The PDK used here is ASAP7 with modified .lib files: the timing, capacitance and power values were changed, while the .lef, .gds and wire RC files are unchanged. All results below are for the modified .lib, and differ from what the original PDK gives.

--- src/rtl/multi_filter_control_unit_pkg.sv ---
// Shared definitions for the multi-filter convolution controller.
//   state_e        : controller state encoding (3-bit)
//   clamp_filters  : maps a requested filter count onto 1..max_f
package multi_filter_control_unit_pkg;

    typedef enum logic [2:0] {
        IDLE          = 3'd0,
        WAIT_START    = 3'd1,
        INIT          = 3'd2,
        READ_NEW_DATA = 3'd3,
        RUN           = 3'd4,
        WAIT_WR       = 3'd5,
        WRITE         = 3'd6
    } state_e;

    // A request of 0 means "one filter"; anything above max_f saturates.
    function automatic int unsigned clamp_filters(input int unsigned req,
                                                  input int unsigned max_f);
        int unsigned res;
        res = req;
        if (req == 0) begin
            res = 1;
        end else if (req > max_f) begin
            res = max_f;
        end
        return res;
    endfunction

endpackage

--- src/rtl/mfcu_filter_counter.sv ---
// Wrap-around slot counter: counts 0..last_i on en_i, clr_i has priority.
// Ports:
//   clk, rst   : clock, synchronous active-high reset
//   en_i       : advance one slot
//   clr_i      : force back to slot 0
//   last_i     : highest slot before wrapping to 0
//   cnt_o      : current slot
module mfcu_filter_counter #(
    parameter int unsigned W = 2
) (
    input  logic         clk,
    input  logic         rst,
    input  logic         en_i,
    input  logic         clr_i,
    input  logic [W-1:0] last_i,
    output logic [W-1:0] cnt_o
);

    logic [W-1:0] cnt_q;
    logic [W-1:0] cnt_d;

    always_comb begin
        cnt_d = cnt_q;
        if (clr_i) begin
            cnt_d = '0;
        end else if (en_i) begin
            cnt_d = (cnt_q == last_i) ? '0 : cnt_q + W'(1);
        end
    end

    always_ff @(posedge clk) begin
        if (rst) begin
            cnt_q <= '0;
        end else begin
            cnt_q <= cnt_d;
        end
    end

    assign cnt_o = cnt_q;

endmodule

--- src/rtl/multi_filter_control_unit.sv ---
// Convolution datapath controller: parameter load, IF fetch, MAC runs with
// per-filter interleaving over one shared IF window, and psum write-back.
// Strobes are decoded same-cycle from the state and datapath status.
// Ports:
//   clk, rst                  : clock, synchronous active-high reset
//   Start / ready, done       : host handshake
//   num_filters               : filters per IF window, latched in INIT
//   wait_data .. co_psum      : datapath status inputs
//   run_pipe .. wen_Psum      : pipeline / scratchpad strobes
//   ld_params .. done_psum    : setup / write-back strobes
//   filter_idx                : filter slot fed to the pipe this cycle
//   psum_mult                 : latched filter count (psum stride)
// Optional: MFCU_STALL_CNT_EN adds stall_cycles (stalled-cycle counter).
module multi_filter_control_unit
    import multi_filter_control_unit_pkg::*;
#(
    parameter int unsigned MAX_FILTERS = 4,
    parameter int unsigned FI_W        = $clog2(MAX_FILTERS),
    parameter int unsigned NF_W        = $clog2(MAX_FILTERS + 1)
) (
    input  logic            clk,
    input  logic            rst,
    input  logic            Start,
    input  logic [NF_W-1:0] num_filters,
    input  logic            wait_data,
    input  logic            at_end_data,
    input  logic            co_pipe,
    input  logic            valid_start_addr,
    input  logic            wr_psum_in,
    input  logic            co_psum,
    output logic            run_pipe,
    output logic            read_data,
    output logic            read_filter,
    output logic            clr_pipe,
    output logic            done_data,
    output logic            clr_addr,
    output logic            wen_Psum,
    output logic            ld_params,
    output logic            r_next_IF,
    output logic            r_next_Filter,
    output logic            ld_psum_addr,
    output logic            sel_psum_addr,
    output logic            clr_psum_addr,
    output logic            done_psum,
    output logic [FI_W-1:0] filter_idx,
    output logic [NF_W-1:0] psum_mult,
    output logic            ready,
`ifdef MFCU_STALL_CNT_EN
    output logic [31:0]     stall_cycles,
`endif
    output logic            done
);

    state_e          ps_q;
    state_e          ps_d;
    logic [NF_W-1:0] nf_q;
    logic [NF_W-1:0] nf_clamped;
    logic [FI_W-1:0] fidx;
    logic            fidx_en;
    logic            fidx_clr;
    logic            adv;

    assign nf_clamped = NF_W'(clamp_filters(32'(num_filters), MAX_FILTERS));
    assign adv        = !wait_data;

    // Slot counter walks 0..nf_q-1 on every advancing RUN cycle.
    mfcu_filter_counter #(.W(FI_W)) u_fidx (
        .clk    (clk),
        .rst    (rst),
        .en_i   (fidx_en),
        .clr_i  (fidx_clr),
        .last_i (FI_W'(nf_q - NF_W'(1))),
        .cnt_o  (fidx)
    );

    // State register.
    always_ff @(posedge clk) begin
        if (rst) begin
            ps_q <= IDLE;
        end else begin
            ps_q <= ps_d;
        end
    end

    // Filter count is only captured while in INIT.
    always_ff @(posedge clk) begin
        if (rst) begin
            nf_q <= NF_W'(1);
        end else if (ps_q == INIT) begin
            nf_q <= nf_clamped;
        end
    end

    // Next-state and strobe decode.
    always_comb begin
        ps_d          = ps_q;
        fidx_en       = 1'b0;
        fidx_clr      = 1'b1;
        run_pipe      = 1'b0;
        read_data     = 1'b0;
        read_filter   = 1'b0;
        clr_pipe      = 1'b0;
        done_data     = 1'b0;
        clr_addr      = 1'b0;
        wen_Psum      = 1'b0;
        ld_params     = 1'b0;
        r_next_IF     = 1'b0;
        r_next_Filter = 1'b0;
        ld_psum_addr  = 1'b0;
        sel_psum_addr = 1'b0;
        clr_psum_addr = 1'b0;
        done_psum     = 1'b0;
        ready         = 1'b0;
        done          = 1'b0;
        case (ps_q)
            IDLE: begin
                if (Start) ps_d = WAIT_START;
            end
            WAIT_START: begin
                if (!Start) ps_d = INIT;
            end
            INIT: begin
                ld_params = 1'b1;
                ready     = 1'b1;
                if (!wr_psum_in) begin
                    r_next_IF     = 1'b1;
                    r_next_Filter = 1'b1;
                    ld_psum_addr  = (nf_clamped > NF_W'(1));
                    sel_psum_addr = (nf_clamped > NF_W'(1));
                    ps_d          = READ_NEW_DATA;
                end
            end
            READ_NEW_DATA: begin
                if (!wait_data) ps_d = RUN;
            end
            RUN: begin
                wen_Psum    = adv;
                run_pipe    = adv;
                read_filter = adv;
                // One IF word is shared by every filter slot of the window.
                read_data   = adv && (fidx == '0);
                done_data   = at_end_data;
                clr_addr    = at_end_data;
                r_next_IF   = at_end_data && (nf_q == NF_W'(1));
                clr_pipe    = co_pipe && adv;
                if (at_end_data) begin
                    ps_d = WAIT_WR;
                end else if (!valid_start_addr && wait_data) begin
                    ps_d = READ_NEW_DATA;
                end
                fidx_en  = adv;
                fidx_clr = (ps_d != RUN);
            end
            WAIT_WR: begin
                clr_psum_addr = wr_psum_in;
                if (wr_psum_in) ps_d = WRITE;
            end
            WRITE: begin
                done_psum    = 1'b1;
                done         = 1'b1;
                ld_psum_addr = co_psum;
                if (co_psum) ps_d = INIT;
            end
            default: begin
                ps_d = IDLE;
            end
        endcase
    end

    assign filter_idx = fidx;
    assign psum_mult  = nf_q;

`ifdef MFCU_STALL_CNT_EN
    logic [31:0] stall_q;

    // Stalled cycles: waiting for a new window, or RUN held by wait_data.
    always_ff @(posedge clk) begin
        if (rst) begin
            stall_q <= '0;
        end else if (ps_q == INIT) begin
            stall_q <= '0;
        end else if (((ps_q == READ_NEW_DATA) || ((ps_q == RUN) && wait_data))
                     && (stall_q != '1)) begin
            stall_q <= stall_q + 32'd1;
        end
    end

    assign stall_cycles = stall_q;
`endif

endmodule

--- config.mk ---
export PLATFORM = asap7
export DESIGN_NAME = multi_filter_control_unit
export DESIGN_NICKNAME = d
export VERILOG_FILES = /design/src/rtl/multi_filter_control_unit_pkg.sv /design/src/rtl/mfcu_filter_counter.sv /design/src/rtl/multi_filter_control_unit.sv
export SDC_FILE = /design/constraint.sdc
export NUM_CORES = 1
export LEC_CHECK = 0
export BUFFER_PORTS_ARGS = -buffer_cell BUFx4_ASAP7_75t_R
export CAP_MARGIN = 20
export CORE_ASPECT_RATIO = 1.1
export CORE_UTILIZATION = 43
export CORNER = TC
export CTS_BUF_LIST = BUFx16f_ASAP7_75t_R
export CTS_CLUSTER_SIZE = 8
export DETAILED_ROUTE_END_ITERATION = 10
export PLACE_DENSITY = 0.8
export SYNTH_ARGS = -nofsm -noshare
export SYNTH_HDL_FRONTEND = slang
export SYNTH_SLANG_ARGS = --single-unit
export TC_NLDM_LIB_FILES = /design/modified/asap7sc7p5t_AO_RVT_TT_nldm_211120.lib /design/modified/asap7sc7p5t_INVBUF_RVT_TT_nldm_220122.lib /design/modified/asap7sc7p5t_OA_RVT_TT_nldm_211120.lib /design/modified/asap7sc7p5t_SIMPLE_RVT_TT_nldm_211120.lib /design/modified/asap7sc7p5t_SEQ_RVT_TT_nldm_220123.lib
--- constraint.sdc ---
# times in ps, capacitances in fF
create_clock -name clk -period 230 [get_ports clk]
set_clock_uncertainty 15 [all_clocks]
set_input_delay 46 -clock clk [delete_from_list [all_inputs] [get_ports clk]]
set_output_delay 46 -clock clk [all_outputs]
set_load 1 [all_outputs]
--- asap7_excerpts/config.mk ---
# From asap7/config.mk (excerpt)
# The design's config.mk overrides what is set with ?=.
export DONT_USE_CELLS          = *x1p*_ASAP7* *xp*_ASAP7*
export DONT_USE_CELLS          += SDF* ICG*
export IO_PLACER_H             ?= M4
export IO_PLACER_V             ?= M5
export MIN_ROUTING_LAYER       ?= M2
export MIN_CLK_ROUTING_LAYER   ?= M4
export MAX_ROUTING_LAYER       ?= M7
--- asap7_excerpts/tech.lef ---
# From asap7/lef/asap7_tech_1x_201209.lef (excerpt)
LAYER M2
  TYPE ROUTING ;
  DIRECTION HORIZONTAL ;
  WIDTH 0.018 ;
  PITCH 0.045 0.036 ;
END M2
LAYER M3
  TYPE ROUTING ;
  DIRECTION VERTICAL ;
  PITCH 0.036 ;
  WIDTH 0.018 ;
END M3
LAYER M4
  TYPE ROUTING ;
  DIRECTION HORIZONTAL ;
  PITCH 0.048 ;
  WIDTH 0.024 ;
END M4
LAYER M5
  TYPE ROUTING ;
  DIRECTION VERTICAL ;
  PITCH 0.048 ;
  WIDTH 0.024 ;
END M5
LAYER M6
  TYPE ROUTING ;
  DIRECTION HORIZONTAL ;
  PITCH 0.064 ;
  WIDTH 0.032 ;
END M6
LAYER M7
  TYPE ROUTING ;
  DIRECTION VERTICAL ;
  PITCH 0.064 ;
  WIDTH 0.032 ;
  TYPE ROUTING ;
  DIRECTION VERTICAL ;
END M7
# From asap7/lef/asap7sc7p5t_28_R_1x_220121a.lef (excerpt)
SITE asap7sc7p5t
  CLASS CORE ;
  SIZE 0.054 BY 0.270 ;
END asap7sc7p5t
--- asap7_excerpts/setRC.tcl ---
# From asap7/setRC.tcl (excerpt)
# kohm/um and fF/um, for estimates until the routed wires are extracted.
set_layer_rc -layer M2 -resistance 4.62311E-02 -capacitance 1.84542E-01
set_layer_rc -layer M3 -resistance 3.63251E-02 -capacitance 1.53955E-01
set_layer_rc -layer M4 -resistance 2.03083E-02 -capacitance 1.89434E-01
set_layer_rc -layer M5 -resistance 1.93005E-02 -capacitance 1.71593E-01
set_layer_rc -layer M6 -resistance 1.18619E-02 -capacitance 1.76146E-01
set_layer_rc -layer M7 -resistance 1.25311E-02 -capacitance 1.47030E-01
set_wire_rc -signal -resistance 3.23151E-02 -capacitance 1.73323E-01
set_wire_rc -clock -resistance 5.13971E-02 -capacitance 1.44549E-01
--- asap7_excerpts/modified/cells.lib ---
/* modified .lib (not the original values) */
/* An excerpt, not the whole library; the values are the modified ones that the flow read. Cells:
   for some kinds of gate, the type with the most total area after synthesis. It also covers part of
   the worst setup path after synthesis. Delay tables are given for some arcs of that path, cut to
   the rows and columns near its slews and loads. Where several tables fit an arc's edges, the
   slowest sets its delay; tables that set no delay on this path are left out. The other tables are
   samples, cut to their first index points. Units and nominal conditions, the same in each file,
   are given once. Other cells, attributes and tables are omitted. */
/* /design/modified/asap7sc7p5t_AO_RVT_TT_nldm_211120.lib (modified) */
library (asap7sc7p5t_AO_RVT_TT_nldm_211120) {
  delay_model : table_lookup;
  capacitive_load_unit (1,ff);
  leakage_power_unit : "1pW";
  time_unit : "1ps";
  voltage_unit : "1V";
  nom_voltage : 0.7;
  lu_table_template (delay_template_7x7_x1) {
    variable_1 : input_net_transition;
    variable_2 : total_output_net_capacitance;
  }
  cell (AO21x1_ASAP7_75t_R) {
    area : 0.08748;
    leakage_power () {
      value : 128.613;
    }
    pin (Y) {
      direction : output;
      function : "(A1 * A2) + (B)";
      timing () {
        related_pin : "B";
        timing_sense : positive_unate;
        timing_type : combinational;
        when : "(!A1 * A2)";
        cell_rise (delay_template_7x7_x1) {
          index_1 ("5, 10, 20");
          index_2 ("0.72, 1.44, 2.88");
          values ( \
            "17.4643, 21.3818, 28.7965", \
            "19.7035, 23.6287, 31.0612", \
            "23.4734, 27.4105, 34.8581" \
          );
        }
      }
    }
    pin (A1) {
      direction : input;
      capacitance : 0.572706;
    }
    pin (A2) {
      direction : input;
      capacitance : 0.587121;
    }
    pin (B) {
      direction : input;
      capacitance : 0.587859;
    }
  }
}
/* /design/modified/asap7sc7p5t_INVBUF_RVT_TT_nldm_220122.lib (modified) */
library (asap7sc7p5t_INVBUF_RVT_TT_nldm_211120) {
  lu_table_template (delay_template_7x7_x1) {
    variable_1 : input_net_transition;
    variable_2 : total_output_net_capacitance;
  }
  cell (BUFx2_ASAP7_75t_R) {
    area : 0.0729;
    leakage_power () {
      value : 100.955;
    }
    pin (Y) {
      direction : output;
      function : "A";
      timing () {
        related_pin : "A";
        timing_sense : positive_unate;
        timing_type : combinational;
        cell_rise (delay_template_7x7_x1) {
          index_1 ("5, 10, 20");
          index_2 ("1.44, 2.88");
          values ( \
            "12.8543, 15.371", \
            "14.2036, 16.6675", \
            "16.6558, 19.1363" \
          );
        }
      }
    }
    pin (A) {
      direction : input;
      capacitance : 0.587707;
    }
  }
  cell (INVx1_ASAP7_75t_R) {
    area : 0.04374;
    leakage_power () {
      value : 64.4601;
    }
    pin (Y) {
      direction : output;
      function : "!A";
      timing () {
        related_pin : "A";
        timing_sense : negative_unate;
        timing_type : combinational;
        cell_fall (delay_template_7x7_x1) {
          index_1 ("20, 40, 80, 160");
          index_2 ("2.88, 5.76");
          values ( \
            "14.3533, 21.6037", \
            "19.1749, 27.3382", \
            "25.8933, 36.7711", \
            "34.6051, 49.7081" \
          );
        }
      }
    }
    pin (A) {
      direction : input;
      capacitance : 0.582732;
    }
  }
}
/* /design/modified/asap7sc7p5t_OA_RVT_TT_nldm_211120.lib (modified) */
library (asap7sc7p5t_OA_RVT_TT_nldm_211120) {
  lu_table_template (delay_template_7x7_x1) {
    variable_1 : input_net_transition;
    variable_2 : total_output_net_capacitance;
  }
  power_lut_template (power_template_7x7_x1) {
    variable_1 : input_transition_time;
    variable_2 : total_output_net_capacitance;
  }
  cell (OA21x2_ASAP7_75t_R) {
    area : 0.10206;
    leakage_power () {
      value : 225.834;
    }
    pin (Y) {
      direction : output;
      function : "(A1 * B) + (A2 * B)";
      timing () {
        related_pin : "B";
        timing_sense : positive_unate;
        timing_type : combinational;
        when : "(A1 * !A2)";
        cell_rise (delay_template_7x7_x1) {
          index_1 ("20, 40");
          index_2 ("1.44, 2.88");
          values ( \
            "18.4197, 21.0988", \
            "21.3855, 24.0972" \
          );
        }
      }
      internal_power () {
        related_pin : "B";
        when : "(!A1 * A2)";
        rise_power (power_template_7x7_x1) {
          index_1 ("5, 10, 20");
          index_2 ("1.44, 2.88");
          values ( \
            "0.157901, 0.165532", \
            "0.154535, 0.161936", \
            "0.150731, 0.154157" \
          );
        }
      }
    }
    pin (A1) {
      direction : input;
      capacitance : 0.637887;
    }
    pin (A2) {
      direction : input;
      capacitance : 0.672625;
    }
    pin (B) {
      direction : input;
      capacitance : 0.658552;
    }
  }
}
/* /design/modified/asap7sc7p5t_SIMPLE_RVT_TT_nldm_211120.lib (modified) */
library (asap7sc7p5t_SIMPLE_RVT_TT_nldm_211120) {
  lu_table_template (delay_template_7x7_x1) {
    variable_1 : input_net_transition;
    variable_2 : total_output_net_capacitance;
  }
  power_lut_template (power_template_7x7_x1) {
    variable_1 : input_transition_time;
    variable_2 : total_output_net_capacitance;
  }
  cell (AND3x1_ASAP7_75t_R) {
    area : 0.08748;
    leakage_power () {
      value : 72.5472;
    }
    pin (Y) {
      direction : output;
      function : "(A * B * C)";
      timing () {
        related_pin : "A";
        timing_sense : positive_unate;
        timing_type : combinational;
        cell_rise (delay_template_7x7_x1) {
          index_1 ("5, 10, 20");
          index_2 ("0.72, 1.44, 2.88");
          values ( \
            "16.6464, 19.5211, 24.4372", \
            "17.6312, 20.5418, 25.4015", \
            "19.8095, 22.6364, 27.5439" \
          );
        }
      }
      internal_power () {
        related_pin : "C";
        rise_power (power_template_7x7_x1) {
          index_1 ("5, 10, 20");
          index_2 ("0.72, 1.44, 2.88");
          values ( \
            "0.0798043, 0.0832855, 0.0870272", \
            "0.07718, 0.0805017, 0.0842658", \
            "0.0733112, 0.0763249, 0.0781946" \
          );
        }
      }
    }
    pin (A) {
      direction : input;
      capacitance : 0.636935;
    }
    pin (B) {
      direction : input;
      capacitance : 0.597256;
    }
    pin (C) {
      direction : input;
      capacitance : 0.596473;
    }
  }
  cell (NAND2x1_ASAP7_75t_R) {
    area : 0.08748;
    leakage_power () {
      value : 61.1278;
    }
    pin (Y) {
      direction : output;
      function : "(!A) + (!B)";
      timing () {
        related_pin : "A";
        timing_sense : negative_unate;
        timing_type : combinational;
        cell_rise (delay_template_7x7_x1) {
          index_1 ("5, 10, 20");
          index_2 ("0.72, 1.44, 2.88");
          values ( \
            "8.61299, 11.0733, 15.8719", \
            "10.0368, 12.5778, 17.3604", \
            "13.0731, 15.5662, 20.4081" \
          );
        }
      }
    }
    pin (A) {
      direction : input;
      capacitance : 0.841656;
    }
    pin (B) {
      direction : input;
      capacitance : 0.841781;
    }
  }
  cell (NOR2x1_ASAP7_75t_R) {
    area : 0.08748;
    leakage_power () {
      value : 57.444;
    }
    pin (Y) {
      direction : output;
      function : "(!A * !B)";
      timing () {
        related_pin : "B";
        timing_sense : negative_unate;
        timing_type : combinational;
        cell_rise (delay_template_7x7_x1) {
          index_1 ("10, 20, 40, 80");
          index_2 ("1.44, 2.88, 5.76");
          values ( \
            "11.0746, 15.984, 25.7588", \
            "13.7679, 18.812, 28.6201", \
            "17.7601, 24.2387, 34.3192", \
            "22.9315, 31.5817, 45.1259" \
          );
        }
      }
    }
    pin (A) {
      direction : input;
      capacitance : 0.991346;
    }
    pin (B) {
      direction : input;
      capacitance : 1.00701;
    }
  }
  cell (OR3x1_ASAP7_75t_R) {
    area : 0.08748;
    leakage_power () {
      value : 104.714;
    }
    pin (Y) {
      direction : output;
      function : "(A) + (B) + (C)";
      timing () {
        related_pin : "B";
        timing_sense : positive_unate;
        timing_type : combinational;
        cell_fall (delay_template_7x7_x1) {
          index_1 ("20, 40");
          index_2 ("1.44, 2.88, 5.76");
          values ( \
            "32.1345, 37.6535, 47.2274", \
            "36.3418, 41.9061, 51.5111" \
          );
        }
      }
    }
    pin (A) {
      direction : input;
      capacitance : 0.745301;
    }
    pin (B) {
      direction : input;
      capacitance : 0.696858;
    }
    pin (C) {
      direction : input;
      capacitance : 0.697218;
    }
  }
  cell (XOR2x2_ASAP7_75t_R) {
    area : 0.16038;
    leakage_power () {
      value : 143.577;
    }
    pin (Y) {
      direction : output;
      function : "(A * !B) + (!A * B)";
      timing () {
        related_pin : "A";
        timing_sense : positive_unate;
        timing_type : combinational;
        when : "!B";
        cell_rise (delay_template_7x7_x1) {
          index_1 ("5, 10, 20");
          index_2 ("1.44, 2.88");
          values ( \
            "28.6687, 33.5308", \
            "30.17, 35.0287", \
            "32.9537, 37.7898" \
          );
        }
      }
    }
    pin (A) {
      direction : input;
      capacitance : 0.966879;
    }
    pin (B) {
      direction : input;
      capacitance : 1.02063;
    }
  }
}
/* /design/modified/asap7sc7p5t_SEQ_RVT_TT_nldm_220123.lib (modified) */
library (asap7sc7p5t_SEQ_RVT_TT_nldm_220123) {
  lu_table_template (delay_template_7x7) {
    variable_1 : input_net_transition;
    variable_2 : total_output_net_capacitance;
  }
  power_lut_template (passive_power_template_7x1) {
    variable_1 : input_transition_time;
  }
  cell (DFFHQNx1_ASAP7_75t_R) {
    area : 0.2916;
    leakage_power () {
      value : 176.897;
    }
    pin (QN) {
      direction : output;
      function : "IQN";
      timing () {
        related_pin : "CLK";
        timing_sense : non_unate;
        timing_type : rising_edge;
        cell_rise (delay_template_7x7) {
          index_1 ("5, 10");
          index_2 ("2.88, 5.76");
          values ( \
            "48.3529, 59.132", \
            "49.7565, 60.5342" \
          );
        }
      }
    }
    pin (CLK) {
      direction : input;
      capacitance : 0.574431;
      internal_power () {
        when : "(!D * !QN)";
        fall_power (passive_power_template_7x1) {
          index_1 ("5, 10");
          values ( \
            "0.31561, 0.313723" \
          );
        }
      }
    }
    pin (D) {
      direction : input;
      capacitance : 0.676175;
    }
    ff (IQN,IQNN) {
      clocked_on : "CLK";
      next_state : "!D";
    }
  }
}
Results with the modified .lib:
==> Cells and area after synthesis, for the excerpt's cell types <==
{ "synth_cells_by_type": {"columns": ["lib_cell", "count", "total_area_um2"], "rows": [
  ["DFFHQNx1", 8, 2.333],
  ["AND3x1", 9, 0.787],
  ["OA21x2", 7, 0.714],
  ["INVx1", 14, 0.612],
  ["AO21x1", 6, 0.525],
  ["OR3x1", 6, 0.525],
  ["BUFx2", 5, 0.364],
  ["XOR2x2", 2, 0.321],
  ["NAND2x1", 3, 0.262],
  ["NOR2x1", 3, 0.262],
  ["types not in the excerpt (14)", 24, 2.931],
  ["all cells", 87, 9.637]
]} }

==> Cell delays on the worst setup path before layout <==
Ideal clock, no wire load.
{ "synth_launch": {"kind": "register to output", "launch_clk_at_ps": 0.0} }
{ "synth_arcs": {"columns": ["lib_cell", "pins", "edge_in_out", "in_slew_ps", "fanout", "load_fF", "arc_delay_ps"], "rows": [
  ["DFFHQNx1", "CLK to QN", "rise to rise", 0.0, 7, 4.81, 54.2],
  ["INVx1", "A to Y", "rise to fall", 42.9, 7, 4.45, 24.2],
  ["OR3x1", "B to Y", "fall to fall", 29.4, 4, 2.85, 39.5],
  ["NOR2x1", "B to Y", "fall to rise", 24.3, 3, 2.24, 17.6],
  ["OA21x2", "B to Y", "rise to rise", 23.3, 2, 1.58, 19.2],
  ["AO21x1", "B to Y", "rise to rise", 9.5, 1, 1.00, 21.0]
]} }
{ "synth_capture": {"arrival_ps": 175.7, "t_required_ps": 169.0, "setup_slack_ps": -6.7} }

Results with the modified .lib:
==> impl_metrics.prom <==
# TYPE chip_impl_metric gauge
chip_impl_info{name="outcome",value="finished with violations"} 1
chip_impl_info{name="violations",value="setup timing"} 1
chip_impl_metric{name="reg2reg_depth",unit=""} 7
chip_impl_metric{name="critical-path-max-stage-delay",unit="ps"} 38
chip_impl_metric{name="drive_above_1_share",unit=""} 0.619
chip_impl_metric{name="fin_setup_tns",unit="ps"} -47.1
chip_impl_info{name="ys_dominant_reg_cell",value="DFFHQNx1"} 1
chip_impl_metric{name="fp.dieArea",unit="µm²"} 45.4
chip_impl_metric{name="tritoncts_num_sinks",unit=""} 8
chip_impl_metric{name="syn-instance-count",unit=""} 87
chip_impl_metric{name="vias",unit=""} 944
chip_impl_metric{name="gp_routability_congestion",unit=""} 0.537
chip_impl_metric{name="drtPass1Iterations",unit=""} 2
chip_impl_metric{name="grt_pass1_vias",unit=""} 929
chip_impl_metric{name="syn_nets",unit=""} 99
chip_impl_metric{name="final_cells",unit=""} 170
chip_impl_metric{name="fill_cells",unit=""} 104
chip_impl_metric{name="num_io_pins",unit=""} 33
chip_impl_metric{name="worst_slew_margin_rel",unit=""} 0.864
chip_impl_metric{name="post-route-drc-count",unit=""} 0
chip_impl_metric{name="globalRoute.totalOverflow",unit=""} 0
chip_impl_metric{name="synthesis.area",unit="µm²"} 9.64
chip_impl_metric{name="syn2layout_area_growth",unit="%"} 68.1
chip_impl_metric{name="post-route-min-period",unit="ps"} 246
chip_impl_metric{name="post_route_cell_area",unit="µm²"} 16.2
chip_impl_info{name="rsz_0062_raised_after_global_routing",value="true"} 1
chip_impl_metric{name="first_iter_violations",unit=""} 15
chip_impl_info{name="tritoncts_clock_tree",value="done"} 1
chip_impl_metric{name="synth_warnings",unit=""} 1
chip_impl_metric{name="timing.critical_path.fanout_max",unit=""} 2
chip_impl_metric{name="cp.depth",unit=""} 7
chip_impl_metric{name="drt-m2-wl",unit="µm"} 89
chip_impl_metric{name="reg2reg_setup_slack",unit="ps"} -15
chip_impl_metric{name="io_buffer_count",unit=""} 32
chip_impl_metric{name="timing.max_cap.violations",unit=""} 0
chip_impl_info{name="synthMostInstantiatedCell",value="INVx1"} 1
chip_impl_metric{name="final_antenna_net_count",unit=""} 0
chip_impl_metric{name="diodes",unit=""} 0
chip_impl_metric{name="postLayoutSetupSlackWorst",unit="ps"} -16.4
chip_impl_metric{name="synthesis.area_per_instance",unit="µm²"} 0.111
chip_impl_metric{name="placed_cell_area",unit="µm²"} 14.3
chip_impl_metric{name="cts_htree_levels",unit=""} 1
chip_impl_metric{name="power_density",unit="mW/mm²"} 21400
chip_impl_metric{name="setup_viol_count_final",unit=""} 4
chip_impl_metric{name="finalHoldViolCount",unit=""} 0
chip_impl_metric{name="synth_top_area_frac",unit=""} 0.242
chip_impl_metric{name="placed_cell_count",unit=""} 160
chip_impl_metric{name="rows",unit=""} 18
chip_impl_metric{name="global_route_wire_length_before_repair",unit="µm"} 400
chip_impl_info{name="netlist.top_cell.by_area",value="DFFHQNx1"} 1
chip_impl_info{name="worst_setup_path_end_kind",value="primary output"} 1
chip_impl_metric{name="die_y",unit="µm"} 6.96
chip_impl_metric{name="dpl_worst_slack",unit="ps"} -0.146
chip_impl_metric{name="overall_power",unit="mW"} 0.347
chip_impl_metric{name="worst-endpoint-arrival",unit="ps"} 185
chip_impl_metric{name="timing.hold.ws",unit="ps"} 23.2
chip_impl_metric{name="fmaxAchievable",unit="MHz"} 4060
chip_impl_metric{name="cts_hold_buf",unit=""} 0
chip_impl_metric{name="power_leakage",unit="nW"} 16.3
chip_impl_metric{name="routed_via_density",unit=""} 5.55
chip_impl_metric{name="detail_route.wl_per_cell",unit="µm"} 1.44
chip_impl_info{name="ys_top_cells_by_count",value="INVx1, AND3x1, DFFHQNx1"} 1
chip_impl_metric{name="synth-async-reset-ratio",unit=""} 0
chip_impl_metric{name="core-area",unit="µm²"} 21.8
chip_impl_metric{name="grt_start_max_net_pins",unit=""} 9
chip_impl_metric{name="slew_viol_final",unit=""} 0
chip_impl_metric{name="m3WireLength",unit="µm"} 120
chip_impl_info{name="cts_root_buf",value="BUFx16f"} 1
chip_impl_info{name="crit_slowest_cell",value="DFFHQNx1"} 1
chip_impl_info{name="worstPathCellList",value="BUFx3, INVx8, OR3x1, NOR2x1, OA21x2, AO21x1, BUFx5"} 1
chip_impl_metric{name="nNetsFinal",unit=""} 147
chip_impl_info{name="critical_path.reg2reg.endpoint",value="ps_q[2]"} 1
chip_impl_metric{name="ys_seq_elements",unit=""} 8
chip_impl_info{name="setup.worst_path.end",value="ld_psum_addr"} 1
chip_impl_info{name="start_kind",value="flip-flop"} 1
chip_impl_metric{name="clk_pin_slew_worst_paths",unit="ps"} 6
chip_impl_info{name="hold_removal_path_class",value="input pin to flip-flop"} 1
chip_impl_metric{name="clk-insertion-delay-late",unit="ps"} 26
chip_impl_info{name="critical_path_class",value="flip-flop to primary output"} 1
chip_impl_metric{name="worstPathRequired",unit="ps"} 169
chip_impl_metric{name="gr-usage-all-layers",unit=""} 0.0680
chip_impl_metric{name="cts_buffers",unit=""} 3
chip_impl_metric{name="die_w",unit="µm"} 6.51
chip_impl_metric{name="finalWirelength",unit="µm"} 244
chip_impl_info{name="timing.critical_path.max_delay_family",value="simple AND/OR/NAND/NOR gates"} 1
chip_impl_info{name="reg2reg_launch_point",value="ps_q[2]"} 1
chip_impl_metric{name="place.detailed.hpwl",unit="µm"} 199
chip_impl_metric{name="layout.core_utilization",unit=""} 0.744
chip_impl_metric{name="seq_area_frac_synth",unit=""} 0.242
chip_impl_metric{name="ctsLongestPathBuffers",unit=""} 2
chip_impl_metric{name="m4RoutedLength",unit="µm"} 27
chip_impl_metric{name="worst-slew-pin-transition",unit="ps"} 43.6
chip_impl_metric{name="fin_crit_sh",unit=""} 1.07
chip_impl_info{name="crit_path_start",value="ps_q[0]"} 1
chip_impl_info{name="netlist_top_cells_area",value="DFFHQNx1, AND3x1, OA21x2"} 1
chip_impl_metric{name="critPathBufInv",unit=""} 3
chip_impl_metric{name="start_util",unit=""} 0.442
chip_impl_metric{name="irDropWorstVdd",unit="mV"} 12.1
chip_impl_metric{name="ys_types",unit=""} 24
metal layers:
metal  part of all wire  global-route usage
M5                0.025              0.0149
M3                 0.49               0.141
M2                 0.36               0.130
M7                    0                   0
M4                 0.11              0.0459
M6                    0                   0
worst register-to-register path, stage delays in order, from the launching register on:
cell,delay (ps)
DFFHQNx2,49
BUFx3,17
BUFx6f,13
AND2x4,13
AO21x1,26
AO31x2,30
AO222x2,50
OA211x2,27
layout make-up:
class                   instances  area, µm²  share of cell area
well taps                      36       1.05              0.0648
repair buffers                 50       4.93               0.304
flip-flops and latches          8       2.35               0.145
inverters                      15      0.802              0.0495
multi-input cells              57       6.07               0.374
clock buffers                   3      0.962              0.0594
clock inverters                 1     0.0437             0.00270
layout by cell type (no fill, tap or decap), types with 2 or more instances in the layout:
| cell | n |
|---|---|
| BUFx4 | 30 |
| BUFx3 | 17 |
| INVx1 | 13 |
| AND3x1 | 8 |
| OA21x2 | 7 |
| DFFHQNx1 | 7 |
| OR3x1 | 6 |
| AO21x1 | 6 |
| AND2x2 | 5 |
| OA211x2 | 5 |
| NOR2x1 | 3 |
| NAND2x1 | 3 |
| BUFx16f | 3 |
| AND2x4 | 2 |
| XOR2x2 | 2 |
| BUFx5 | 2 |
how the worst min path moves through the flow:
stage / depth (start not counted) / to / slack (ps) / startpoint
after global placement: 2 / psum_mult[2] / 47 / psum_mult[2]
after detailed placement: 2 / psum_mult[2] / 47 / psum_mult[2]
after global routing: 2 / psum_mult[1] / 23 / rst
after floorplan: 1 / psum_mult[1] / 29 / rst
after CTS: 2 / psum_mult[1] / 23 / rst
final: 2 / psum_mult[1] / 23 / rst
sequential cells by signal, indices dropped and copies added (netlist names):
signal	count
ps_q	3
psum_mult	3
u_fidx.cnt_o	2
power breakdown:
group	leakage (nW)	internal, mW	switching (mW)	total, mW
clock	1.17	0.0601	0.0248	0.0849
sequential	1.40	0.0349	0.00839	0.0433
combinational	13.7	0.110	0.109	0.219
total	16.3	0.205	0.142	0.347
repair_timing:
item	CTS	global route
gates resized for setup	7	4
setup endpoints to repair	12	11
pin swaps	2	3
setup buffers	4	3
gates cloned	0	0
kinds of logic (layout without fill, tap and decap cells):
group / after synthesis / after routing / share of synthesized area
compound gates: 22 / 22 / 0.259
xor+xnor: 2 / 2 / 0.0333
buf+inv: 22 / 69 / 0.153
flops: 8 / 8 / 0.242
simple gates: 33 / 33 / 0.313
Note: power is estimated with default switching activity, not from simulation.
